File: src/rtl/lcd_timing_pkg.sv
// Timing constants and helpers for the parallel RGB LCD timing generator.
// Standard panel timing sets plus derived total/active-start arithmetic.
package lcd_timing_pkg;

    localparam int CNT_W   = 11;
    localparam int CNT_MAX = (1 << CNT_W) - 1;

    typedef struct packed {
        logic [CNT_W-1:0] sync;
        logic [CNT_W-1:0] back;
        logic [CNT_W-1:0] disp;
        logic [CNT_W-1:0] front;
    } lcd_axis_t;

    typedef struct packed {
        lcd_axis_t h;
        lcd_axis_t v;
    } lcd_timing_t;

    localparam lcd_timing_t LCD_480X272 = '{
        h: '{sync: 11'd41,  back: 11'd2,   disp: 11'd480,  front: 11'd2},
        v: '{sync: 11'd10,  back: 11'd2,   disp: 11'd272,  front: 11'd2}
    };

    localparam lcd_timing_t LCD_800X480 = '{
        h: '{sync: 11'd128, back: 11'd88,  disp: 11'd800,  front: 11'd40},
        v: '{sync: 11'd2,   back: 11'd33,  disp: 11'd480,  front: 11'd10}
    };

    localparam lcd_timing_t LCD_1024X600 = '{
        h: '{sync: 11'd20,  back: 11'd140, disp: 11'd1024, front: 11'd160},
        v: '{sync: 11'd3,   back: 11'd20,  disp: 11'd600,  front: 11'd12}
    };

    // Computed in int so an oversized parameter set cannot silently wrap.
    function automatic int axis_total(input int s, input int b,
                                      input int d, input int f);
        return s + b + d + f;
    endfunction

    function automatic int axis_start(input int s, input int b);
        return s + b;
    endfunction

    function automatic int timing_h_total(input lcd_timing_t t);
        return axis_total(int'(t.h.sync), int'(t.h.back),
                          int'(t.h.disp), int'(t.h.front));
    endfunction

    function automatic int timing_v_total(input lcd_timing_t t);
        return axis_total(int'(t.v.sync), int'(t.v.back),
                          int'(t.v.disp), int'(t.v.front));
    endfunction

endpackage

File: src/rtl/lcd_sync_counter.sv
// One timing axis: wrapping counter with sync, active and
// request-window decodes; the request window may lead active by LEAD.
module lcd_sync_counter
    import lcd_timing_pkg::*;
#(
    parameter int   TOTAL    = 15,
    parameter int   SYNC     = 2,
    parameter int   START    = 5,
    parameter int   DISP     = 8,
    parameter int   LEAD     = 0,
    parameter logic SYNC_POL = 1'b0
) (
    input  logic             clk,
    input  logic             rst_n,
    input  logic             i_en,
    output logic [CNT_W-1:0] o_cnt,
    output logic             o_wrap,
    output logic             o_sync,
    output logic             o_act,
    output logic             o_req,
    output logic [CNT_W-1:0] o_pos
);

    localparam logic [CNT_W-1:0] L_LAST   = CNT_W'(TOTAL - 1);
    localparam logic [CNT_W-1:0] L_SYNC   = CNT_W'(SYNC);
    localparam logic [CNT_W-1:0] L_ACT_LO = CNT_W'(START);
    localparam logic [CNT_W-1:0] L_ACT_HI = CNT_W'(START + DISP);
    localparam logic [CNT_W-1:0] L_REQ_LO = CNT_W'(START - LEAD);
    localparam logic [CNT_W-1:0] L_REQ_HI = CNT_W'(START + DISP - LEAD);

    logic [CNT_W-1:0] r_cnt;
    logic             w_at_last;

    assign w_at_last = (r_cnt == L_LAST);
    assign o_wrap    = i_en && w_at_last;

    always_ff @(posedge clk or negedge rst_n) begin
        if (!rst_n) begin
            r_cnt <= '0;
        end else if (i_en) begin
            r_cnt <= w_at_last ? '0 : r_cnt + 1'b1;
        end
    end

    assign o_cnt  = r_cnt;
    assign o_sync = (r_cnt < L_SYNC) ? SYNC_POL : ~SYNC_POL;
    assign o_act  = (r_cnt >= L_ACT_LO) && (r_cnt < L_ACT_HI);
    assign o_req  = (r_cnt >= L_REQ_LO) && (r_cnt < L_REQ_HI);
    assign o_pos  = o_req ? (r_cnt - L_REQ_LO) : '0;

endmodule

File: src/rtl/lcd_driver.sv
// RGB LCD timing generator: HS/VS/DE, look-ahead pixel request
// coordinates, and pixel sink driving the panel data bus.
module lcd_driver
    import lcd_timing_pkg::*;
#(
    parameter logic [10:0] H_SYNC   = 11'd41,
    parameter logic [10:0] H_BACK   = 11'd2,
    parameter logic [10:0] H_DISP   = 11'd480,
    parameter logic [10:0] H_FRONT  = 11'd2,
    parameter logic [10:0] V_SYNC   = 11'd10,
    parameter logic [10:0] V_BACK   = 11'd2,
    parameter logic [10:0] V_DISP   = 11'd272,
    parameter logic [10:0] V_FRONT  = 11'd2,
    parameter logic        SYNC_POL = 1'b0,
    parameter int          WIDTH    = 24
) (
    input  logic             lcd_pclk,
    input  logic             rst_n,
    input  logic [WIDTH-1:0] pixel_data,
    output logic [10:0]      pixel_xpos,
    output logic [10:0]      pixel_ypos,
    output logic [10:0]      h_disp,
    output logic [10:0]      v_disp,
    output logic             lcd_hs,
    output logic             lcd_vs,
    output logic             lcd_de,
    output logic [WIDTH-1:0] lcd_rgb,
    output logic             lcd_bl,
    output logic             frame_start
);

    localparam int H_TOTAL = axis_total(int'(H_SYNC), int'(H_BACK),
                                        int'(H_DISP), int'(H_FRONT));
    localparam int V_TOTAL = axis_total(int'(V_SYNC), int'(V_BACK),
                                        int'(V_DISP), int'(V_FRONT));
    localparam int HA      = axis_start(int'(H_SYNC), int'(H_BACK));
    localparam int VA      = axis_start(int'(V_SYNC), int'(V_BACK));

    if (H_TOTAL > CNT_MAX || V_TOTAL > CNT_MAX) begin : g_bad_total
        $error("lcd_driver: timing totals exceed 11-bit counter range");
    end
    if (HA < 1) begin : g_bad_ha
        $error("lcd_driver: H_SYNC+H_BACK must be at least 1");
    end

    logic [CNT_W-1:0] w_h_cnt;
    logic [CNT_W-1:0] w_v_cnt;
    logic             w_h_wrap;
    logic             w_v_wrap;
    logic             w_h_sync;
    logic             w_v_sync;
    logic             w_h_act;
    logic             w_v_act;
    logic             w_h_req;
    logic             w_v_req;
    logic [CNT_W-1:0] w_h_pos;
    logic [CNT_W-1:0] w_v_pos;
    logic             w_data_req;
    logic             w_de;

    // Horizontal request window leads DE by one pclk for lcd_display's latency.
    lcd_sync_counter #(
        .TOTAL    (H_TOTAL),
        .SYNC     (int'(H_SYNC)),
        .START    (HA),
        .DISP     (int'(H_DISP)),
        .LEAD     (1),
        .SYNC_POL (SYNC_POL)
    ) u_h_cnt (
        .clk    (lcd_pclk),
        .rst_n  (rst_n),
        .i_en   (1'b1),
        .o_cnt  (w_h_cnt),
        .o_wrap (w_h_wrap),
        .o_sync (w_h_sync),
        .o_act  (w_h_act),
        .o_req  (w_h_req),
        .o_pos  (w_h_pos)
    );

    lcd_sync_counter #(
        .TOTAL    (V_TOTAL),
        .SYNC     (int'(V_SYNC)),
        .START    (VA),
        .DISP     (int'(V_DISP)),
        .LEAD     (0),
        .SYNC_POL (SYNC_POL)
    ) u_v_cnt (
        .clk    (lcd_pclk),
        .rst_n  (rst_n),
        .i_en   (w_h_wrap),
        .o_cnt  (w_v_cnt),
        .o_wrap (w_v_wrap),
        .o_sync (w_v_sync),
        .o_act  (w_v_act),
        .o_req  (w_v_req),
        .o_pos  (w_v_pos)
    );

    assign w_data_req = w_v_act && w_h_req;
    assign w_de       = w_v_act && w_h_act;

    // Outputs are gated by rst_n so reset values appear without a clock.
    assign lcd_hs      = rst_n ? w_h_sync : ~SYNC_POL;
    assign lcd_vs      = rst_n ? w_v_sync : ~SYNC_POL;
    assign lcd_de      = rst_n && w_de;
    assign lcd_bl      = rst_n;
    assign frame_start = rst_n && (w_h_cnt == '0) && (w_v_cnt == '0);
    assign pixel_xpos  = (rst_n && w_data_req) ? w_h_pos : '0;
    assign pixel_ypos  = (rst_n && w_v_req) ? w_v_pos : '0;
    assign lcd_rgb     = lcd_de ? pixel_data : '0;

    assign h_disp = H_DISP;
    assign v_disp = V_DISP;

endmodule

File: config.mk
export PLATFORM = ihp-sg13g2
export DESIGN_NAME = lcd_driver
export DESIGN_NICKNAME = d
export VERILOG_FILES = /design/src/rtl/lcd_timing_pkg.sv /design/src/rtl/lcd_sync_counter.sv /design/src/rtl/lcd_driver.sv
export SDC_FILE = /design/constraint.sdc
export NUM_CORES = 1
export LEC_CHECK = 0
export BUFFER_PORTS_ARGS = -buffer_cell sg13g2_buf_2
export CAP_MARGIN = 20
export CORE_ASPECT_RATIO = 1.5
export CORE_MARGIN = 35
export CORE_UTILIZATION = 51
export CTS_CLUSTER_DIAMETER = 100
export DETAILED_ROUTE_END_ITERATION = 16
export PLACE_DENSITY = 0.84
export SLEW_MARGIN = 20
export SYNTH_ARGS = -nofsm -noshare
export SYNTH_HDL_FRONTEND = slang
export SYNTH_SLANG_ARGS = --single-unit
export TNS_END_PERCENT = 1
File: constraint.sdc
create_clock -name lcd_pclk -period 2.05 [get_ports lcd_pclk]
set_clock_uncertainty 0.05 [all_clocks]
set_input_delay 0.205 -clock lcd_pclk [delete_from_list [all_inputs] [get_ports lcd_pclk]]
set_output_delay 0.205 -clock lcd_pclk [all_outputs]
set_load 0.02 [all_outputs]
* After elaboration in Yosys (flattened, before gate mapping)
Cells that the tools add are included.
** Cells by class
- Add/sub/neg operators :: 4
- Order comparisons :: 8
- Equality and inequality tests :: 2
- Muxes and demuxes :: 11
- Reduce and logical (&&, ||, !) cells :: 12
** Operators with widths (number)
- 2-to-1 mux 11 bit :: 6
- 2-to-1 mux 24 bit :: 1
- adder 11 x 1 -> 11 bit, second input constant :: 2
- >= comparator 11 x 6 -> 1 bit, second input constant :: 2
- zero test 11 bit :: 2
- less-than comparator 11 x 10 -> 1 bit, second input constant :: 2
- equality test 11 x 10 -> 1 bit, second input constant :: 1
- equality test 11 x 9 -> 1 bit, second input constant :: 1
- >= comparator 11 x 4 -> 1 bit, second input constant :: 1
- less-than comparator 11 x 4 -> 1 bit, second input constant :: 1
- less-than comparator 11 x 6 -> 1 bit, second input constant :: 1
- less-than comparator 11 x 9 -> 1 bit, second input constant :: 1
- subtractor 11 x 4 -> 11 bit, second input constant :: 1
- subtractor 11 x 6 -> 11 bit, second input constant :: 1
- logical AND 1 bit :: 10
- 2-to-1 mux 1 bit :: 4
** Word-level totals
- Register bits :: 22
- Bits of input ports :: 26
- Output and inout bits :: 73
- Word-level logic and storage cells :: 39

* Depth between registers and ports, before layout
Gate-level depths: netlist of run 1.
- Depth after elaboration :: 5
- Gate-level depth with buffers :: 8
- Depth with buffers taken out :: 5

* Modules after synthesis
From an unflattened synthesis of run 1, not the netlist that was laid out.
** Second synthesis, totals
- Cell total of the unflattened synthesis :: 287
- Area total of the unflattened synthesis :: 3772.0 µm²
** By module, submodules not included
- lcd_sync_counter at u_v_cnt :: times used 1, cells an instance 103, area each 1511.4 µm²
- lcd_sync_counter at u_h_cnt :: times used 1, cells an instance 95, area each 1422.4 µm²
- lcd_driver :: times used 1, cells an instance 89, area each 838.3 µm²

* Worst setup path before layout of run 1
Ideal clock, no wire load.
- Kind :: reg2out
- From :: register u_h_cnt.r_cnt[6] (netlist: u_h_cnt.o_cnt[6])
- To :: output pixel_xpos[3]
- Arrival time :: 1.090 ns
- Setup slack :: 0.705 ns
- Stages on the path, launching flop included :: 7
- Buffers on the path :: 1
- Path through :: dfrbpq_1 nor4_1 nand2_1 nor3_1 o21ai_1 buf_2 nor3_1
** On the way
- Longest elaborated chain between the ends :: 5
** Ends and longest elaborated chain
- start, declared :: RTL line lcd_sync_counter.sv:31 : logic [CNT_W-1:0] r_cnt;
- start signal, assigned :: RTL line lcd_sync_counter.sv:41 : r_cnt <= w_at_last ? '0 : r_cnt + 1'b1;
- >= comparator 11 x 6 -> 1 bit / less-than comparator 11 x 10 -> 1 bit (equally long branches) :: RTL line lcd_sync_counter.sv:48 : assign o_req = (r_cnt >= L_REQ_LO) && (r_cnt < L_REQ_HI);
- logical AND 1 bit * :: RTL line lcd_sync_counter.sv:48
- logical AND 1 bit :: RTL line lcd_driver.sv:100 : assign w_data_req = w_v_act && w_h_req;
- logical AND 1 bit :: RTL line lcd_driver.sv:109 : assign pixel_xpos = (rst_n && w_data_req) ? w_h_pos : '0;
- 2-to-1 mux 11 bit * :: RTL line lcd_driver.sv:109
- end, declared :: RTL line lcd_driver.sv:20 : output logic [10:0] pixel_xpos,
Every way passes the cells marked *; elsewhere a longest branch is shown, timed or not.

* Final worst setup path of run 1
- From :: register u_v_cnt.r_cnt[5] (netlist: u_v_cnt.o_cnt[5])
- To :: output lcd_rgb[14]
** On the way
- Longest elaborated chain between the ends :: 5
** Ends and longest elaborated chain
- start, declared :: RTL line lcd_sync_counter.sv:31
- start signal, assigned :: RTL line lcd_sync_counter.sv:41
- >= comparator 11 x 4 -> 1 bit / less-than comparator 11 x 9 -> 1 bit (equally long branches) :: RTL line lcd_sync_counter.sv:47 : assign o_act = (r_cnt >= L_ACT_LO) && (r_cnt < L_ACT_HI);
- logical AND 1 bit * :: RTL line lcd_sync_counter.sv:47
- logical AND 1 bit * :: RTL line lcd_driver.sv:101 : assign w_de = w_v_act && w_h_act;
- logical AND 1 bit * :: RTL line lcd_driver.sv:106 : assign lcd_de = rst_n && w_de;
- 2-to-1 mux 24 bit * :: RTL line lcd_driver.sv:111 : assign lcd_rgb = lcd_de ? pixel_data : '0;
- end, declared :: RTL line lcd_driver.sv:27 : output logic [WIDTH-1:0] lcd_rgb,
Marked as above.

==> results_dict.tcl, run 1 <==
set metrics [dict create \
    avgRoutedWirePerCell_um 27.7 \
    min_path_type "input port to asynchronous set/reset pin" \
    post-dp-hpwl_um 8380 \
    dieHeight_um 169 \
    tightest_slew_ns 0.261 \
    syn_avg_cell_area_um2 12.6 \
    die_area_um2 23100 \
    gp_congestion 0.616 \
    nNetsFinal 369 \
    drcViolationCount 0 \
    relSlewSlack_pct 89.6 \
    drv_slew 0 \
    worst_hold_slack_ns 0.207 \
    grt_pass1_wl_um 13300 \
    start_util_pct 53.9 \
    ys_seq_area_share_pct 32.2 \
    drt_iter0_drc 88 \
    instances_no_fill 343 \
    fmax_mhz 545 \
    fin_crit_ns 1.83 \
    cts_resized 0 \
    boundaryPins 99 \
    cts.sinks 22 \
    yosysTopAreaCellShare_pct 32.2 \
    drt.antenna.violating_nets 0 \
    fanout_violations 0 \
    reg2reg_slack_ns 0.61 \
    powerDensity_nw_per_um2 205 \
    cts_max_path_buffers 2 \
    die_width_um 136 \
    grt_usage_pct 5.53 \
    nWellTaps 0 \
    synthXorXnorAreaFrac_pct 10.4 \
    drive_gt1_share_pct 23.6 \
    synth_common_cells "nor2_1, nand2_1, buf_1" \
    synth_comb_area_leader "simple AND/OR/NAND/NOR gates" \
    grt_max_degree 9 \
    ys_types 33 \
    clk_latency_ns 0.19 \
    synth_top_area_cell "dfrbpq_1" \
    dr.pass1.iters 4 \
    grt_pass1_vias 1713 \
    synth-compound-area-share_pct 6.44 \
    post-route-util_pct 64.0 \
    synth-simple-area-share_pct 37.0 \
    min_period_over_period_pct 89.5 \
    routed_wl_um 9490 \
    synthCells 265 \
    rows 25 \
    antenna_found_initial 0 \
    overflow 0 \
    synthTopCellsByArea "dfrbpq_1, nor2_1, nand2_1, xnor2_1, buf_1" \
    cts_root_buffer "buf_4" \
    vdd.ir_drop.worst_uv 2280 \
    post-cts-setup-buffers 0 \
    hold_buffers 0 \
    path_clk_slew_ns 0.04 \
    syn_area_um2 3350 \
    r2r_cells 6 \
    cp-start-kind "register" \
    setup.worst_path.end_class "output port" \
    dp.cells 336 \
    cts_tree "built" \
    rsz0062_at_grt "false" \
    vias 1826 \
    diodes 0 \
    r2r-end "u_v_cnt.o_cnt[3]" \
    tns_ns 0 \
    coreArea_um2 6210 \
    ys.warnings.count 1 \
    io_buffers 72 \
    routed_via_density 5.32 \
    synth_ff_type "dfrbpq_1" \
    total_power_uw 814 \
    cap_violations 0 \
    critPathMaxFanout 8 \
    areaGrowthSynthToFinish_pct 18.6 \
    hold_viol_final 0 \
    yosysMostFrequentCell "nor2_1" \
    fill_cells 359 \
    leakage_uw 0.155 \
    cts_buffers 5 \
    setup_viol 0 \
    synth_seq_cells 22 \
    synth_mux_area_share_pct 0 \
    critPathRequiredTime_ns 1.79 \
    outcome "complete, no violations" \
    htreeDepth 2 \
    cp.arrival_ns 1.58 \
    crit_type "register to output port" \
    rr_startpoint "u_h_cnt.o_cnt[7]" \
]
layout by cell type (no fill, tap or decap), types with 2 or more instances in the layout:
| cell type | count |
|---|---|
| and4_1 | 4 |
| inv_1 | 13 |
| xnor2_1 | 16 |
| tiehi | 6 |
| buf_2 | 72 |
| or4_1 | 3 |
| nor4_1 | 5 |
| o21ai_1 | 9 |
| and2_1 | 6 |
| buf_4 | 5 |
| nor3_1 | 7 |
| buf_1 | 15 |
| nor2_1 | 48 |
| nand2_1 | 38 |
| or2_1 | 3 |
| nor3_2 | 2 |
| dfrbpq_1 | 22 |
| a22oi_1 | 2 |
| nand3_1 | 11 |
| a21oi_1 | 8 |
| xor2_1 | 8 |
| tielo | 20 |
| nor2b_1 | 4 |
| a21o_1 | 2 |
| nand4_1 | 7 |
through the flow:
step	cell area (um^2)	setup WS (ns)
after floorplan	3530	0.705
after detailed placement	3890	0.392
after CTS	3980	0.228
final	3980	0.216
after global placement	3890	0.429
after global routing	3980	0.0785
layer usage:
metal	vias up	global-route usage, %	wire length (um)
Metal5	-	0	0
Metal4	0	0	254
Metal3	55	10.1	4820
Metal2	782	12.2	4420
Metal1	989	-	-
state kept, by name, summed over array words and instances (netlist names):
name / count
u_v_cnt.o_cnt: 11
u_h_cnt.o_cnt: 11
cell type report:
cell class | count | area (um^2) | area share [%]
Timing Repair Buffer | 87 | 762 | 19.2
Sequential cell | 22 | 1080 | 27.1
Tie cell | 26 | 189 | 4.75
Clock inverter | 2 | 10.9 | 0.274
Clock buffer | 5 | 72.6 | 1.83
Inverter | 11 | 59.9 | 1.51
Multi-Input combinational cell | 190 | 1800 | 45.4
worst max-delay path, stage by stage, from the launching register on:
cell and delay (ns):
dfrbpq_1 0.26, nor3_1 0.17, nand2_1 0.11, a221oi_1 0.23, o21ai_1 0.22, buf_1 0.19
nor2_1 0.09, buf_2 0.12
where the power goes:
part	internal [uW]	switching, uW
Clock	92.8	93.8
Combinational	17.3	38.4
Sequential	571	0
Total	681	132
worst max path at each step:
stage	from	to	slack (ns)	depth (start not counted)
final	u_v_cnt.o_cnt[5]	lcd_rgb[14]	0.22	7
after global routing	u_v_cnt.o_cnt[5]	lcd_rgb[19]	0.08	7
after CTS	u_v_cnt.o_cnt[5]	lcd_rgb[16]	0.23	7
after detailed placement	rst_n	lcd_rgb[22]	0.39	8
after global placement	rst_n	lcd_rgb[16]	0.43	8
after floorplan	u_h_cnt.o_cnt[6]	pixel_xpos[3]	0.70	6
cells by family (layout without fill, tap and decap cells):
| kind of cell | count (synthesis) | count (layout) |
|---|---|---|
| simple gates | 144 | 144 |
| buf+inv | 51 | 105 |
| xor+xnor | 24 | 24 |
| compound gates | 22 | 22 |
| flops | 22 | 22 |
| other cells | 2 | 26 |
Note: power is estimated with default switching activity, not from simulation.
==> run 2, diff against run 1 <==
- ABC_AREA: unset -> 1
- CTS_CLUSTER_DIAMETER: 100 -> unset
- CTS_CLUSTER_SIZE: unset -> 7
- PLACE_DENSITY: 0.84 -> 0.83
==> results_dict.tcl, run 2 <==
set metrics [dict create \
    synth_ff_type "dfrbpq_1" \
    ys.warnings.count 1 \
    fmax_mhz 561 \
    synth_comb_area_leader "simple AND/OR/NAND/NOR gates" \
    post-cts-setup-buffers 0 \
    outcome "complete, no violations" \
    fanout_violations 0 \
    r2r_cells 6 \
    final_common_cell "buf_2" \
    r2r-end "u_v_cnt.o_cnt[10]" \
    grt_usage_pct 5.40 \
    clk_latency_ns 0.19 \
    synth_common_cells "inv_1, nand2_1, nor2_1" \
    synthCells 295 \
    rr_startpoint "u_v_cnt.o_cnt[2]" \
    grt_pass1_vias 1870 \
    hold_viol_final 0 \
    relSlewSlack_pct 88.6 \
    synth_mux_area_share_pct 0 \
    setup.worst_path.end_class "output port" \
    nWellTaps 0 \
    yosysTopAreaCellShare_pct 29.9 \
    drive_gt1_share_pct 32.9 \
    rows 26 \
    setup_viol 0 \
    pre_cts_ws_ns 0.484 \
    place_area_um2 4160 \
    synthTopCellsByArea "dfrbpq_1, nor3_2, nand2_1, inv_1, nor2_1" \
    ys_seq_area_share_pct 29.9 \
    syn_area_um2 3600 \
    synth_seq_cells 22 \
    cts_max_path_buffers 2 \
    die_area_um2 24000 \
    avgRoutedWirePerCell_um 26.0 \
    final_cell_area_um2 4240 \
    grt_pass1_wl_um 14100 \
    areaGrowthSynthToFinish_pct 17.8 \
    yosysMostFrequentCell "inv_1" \
    drv_slew 0 \
    synth-simple-area-share_pct 43.0 \
    worst_slack_ns 0.269 \
    hold_buffers 0 \
    crit_type "register to output port" \
    cts_tree "built" \
    fin_crit_ns 1.78 \
    vias 1965 \
    cts_buffers 5 \
    antenna_found_initial 0 \
    powerDensity_nw_per_um2 194 \
    reg2reg_slack_ns 0.85 \
    gp_congestion 0.527 \
    ys_types 28 \
    overflow 0 \
    cp-start-kind "register" \
    die_width_um 139 \
    critPathRequiredTime_ns 1.79 \
    drcViolationCount 0 \
    cts.sinks 22 \
    coreArea_um2 6700 \
    start_util_pct 53.8 \
    routed_wl_um 9800 \
    dieHeight_um 173 \
    cts_resized 0 \
    drt_iter0_drc 120 \
    vdd.ir_drop.worst_uv 2940 \
    io_buffers 72 \
    cts_root_buffer "buf_4" \
    leakage_uw 0.174 \
    synthXorXnorAreaFrac_pct 4.84 \
    synth_top_area_cell "dfrbpq_1" \
    cap_violations 0 \
    diodes 0 \
    nNetsFinal 403 \
    post-route-util_pct 63.3 \
    path_clk_slew_ns 0.05 \
    synth-compound-area-share_pct 3.83 \
    min_period_over_period_pct 86.9 \
    syn_avg_cell_area_um2 12.2 \
    tightest_slew_ns 0.285 \
    dr.pass1.iters 4 \
    cp.arrival_ns 1.53 \
    boundaryPins 99 \
    min_path_type "input port to asynchronous set/reset pin" \
    critPathMaxFanout 8 \
    tns_ns 0 \
    routed_via_density 5.21 \
    layout_common_cells "buf_2, inv_1, nand2_1, nor2_1, nor3_2" \
    drt.antenna.violating_nets 0 \
    rsz0062_at_grt "false" \
    htreeDepth 2 \
    post-dp-hpwl_um 8640 \
    grt_max_degree 9 \
]
[run 2: metrics by stage]
stage          power, uW  std cells  hold slack (ns)
2_1_floorplan        617        319            0.229
3_3_place_gp         630        370            0.244
3_5_place_dp         632        370            0.258
4_1_cts              823        377            0.166
5_1_grt              849        377            0.163
6_report             824        377            0.170
[run 2: worst max-delay path by stage]
stage | from | endpoint | slack [ns] | cells past startpoint
floorplan | u_v_cnt.o_cnt[2] | lcd_rgb[3] | 0.79 | 8
global placement | rst_n | lcd_rgb[22] | 0.51 | 7
detailed placement | rst_n | lcd_rgb[19] | 0.48 | 7
CTS | u_h_cnt.o_cnt[1] | lcd_rgb[19] | 0.26 | 9
global route | u_h_cnt.o_cnt[8] | lcd_rgb[19] | 0.14 | 8
finish | u_h_cnt.o_cnt[3] | lcd_rgb[19] | 0.27 | 9
[run 2: cell type report]
| cell class | count | area [um^2] |
|---|---|---|
| fill | 370 | 2460 |
| multi-input combinational | 187 | 1860 |
| sequential | 22 | 1080 |
| timing repair buffer | 84 | 742 |
| inverter | 51 | 290 |
| tie | 26 | 189 |
| clock buffer | 5 | 72.6 |
| clock inverter | 2 | 10.9 |
[run 2: report_power, final]
| part | internal (uW) | total (uW) | switching (uW) |
|---|---|---|---|
| Combinational | 16.6 | 57.4 | 40.8 |
| Sequential | 571 | 571 | 0 |
| Clock | 93.1 | 196 | 103 |
| Total | 680 | 824 | 144 |
[run 2: routing by layer]
layer   up-vias  global-route usage, %  wire length (um)
Metal1     1043                      -                 -
Metal4        0                      0               225
Metal5        -                      0                 0
Metal2      880                   15.8              6280
Metal3       42                   6.71              3300
[run 2: logic make-up after synthesis]
logic type,count (synthesis)
buf+inv,84
xor+xnor,12
compound gates,15
simple gates,160
flops,22
other cells,2
[run 2: worst max-delay path: stages, from the launching register on]
cell	delay [ns]
dfrbpq_1	0.24
inv_4	0.05
nor3_2	0.12
nand2_2	0.07
o21ai_1	0.12
nand2_2	0.12
buf_1	0.17
buf_1	0.20
nor3_2	0.10
buf_2	0.13
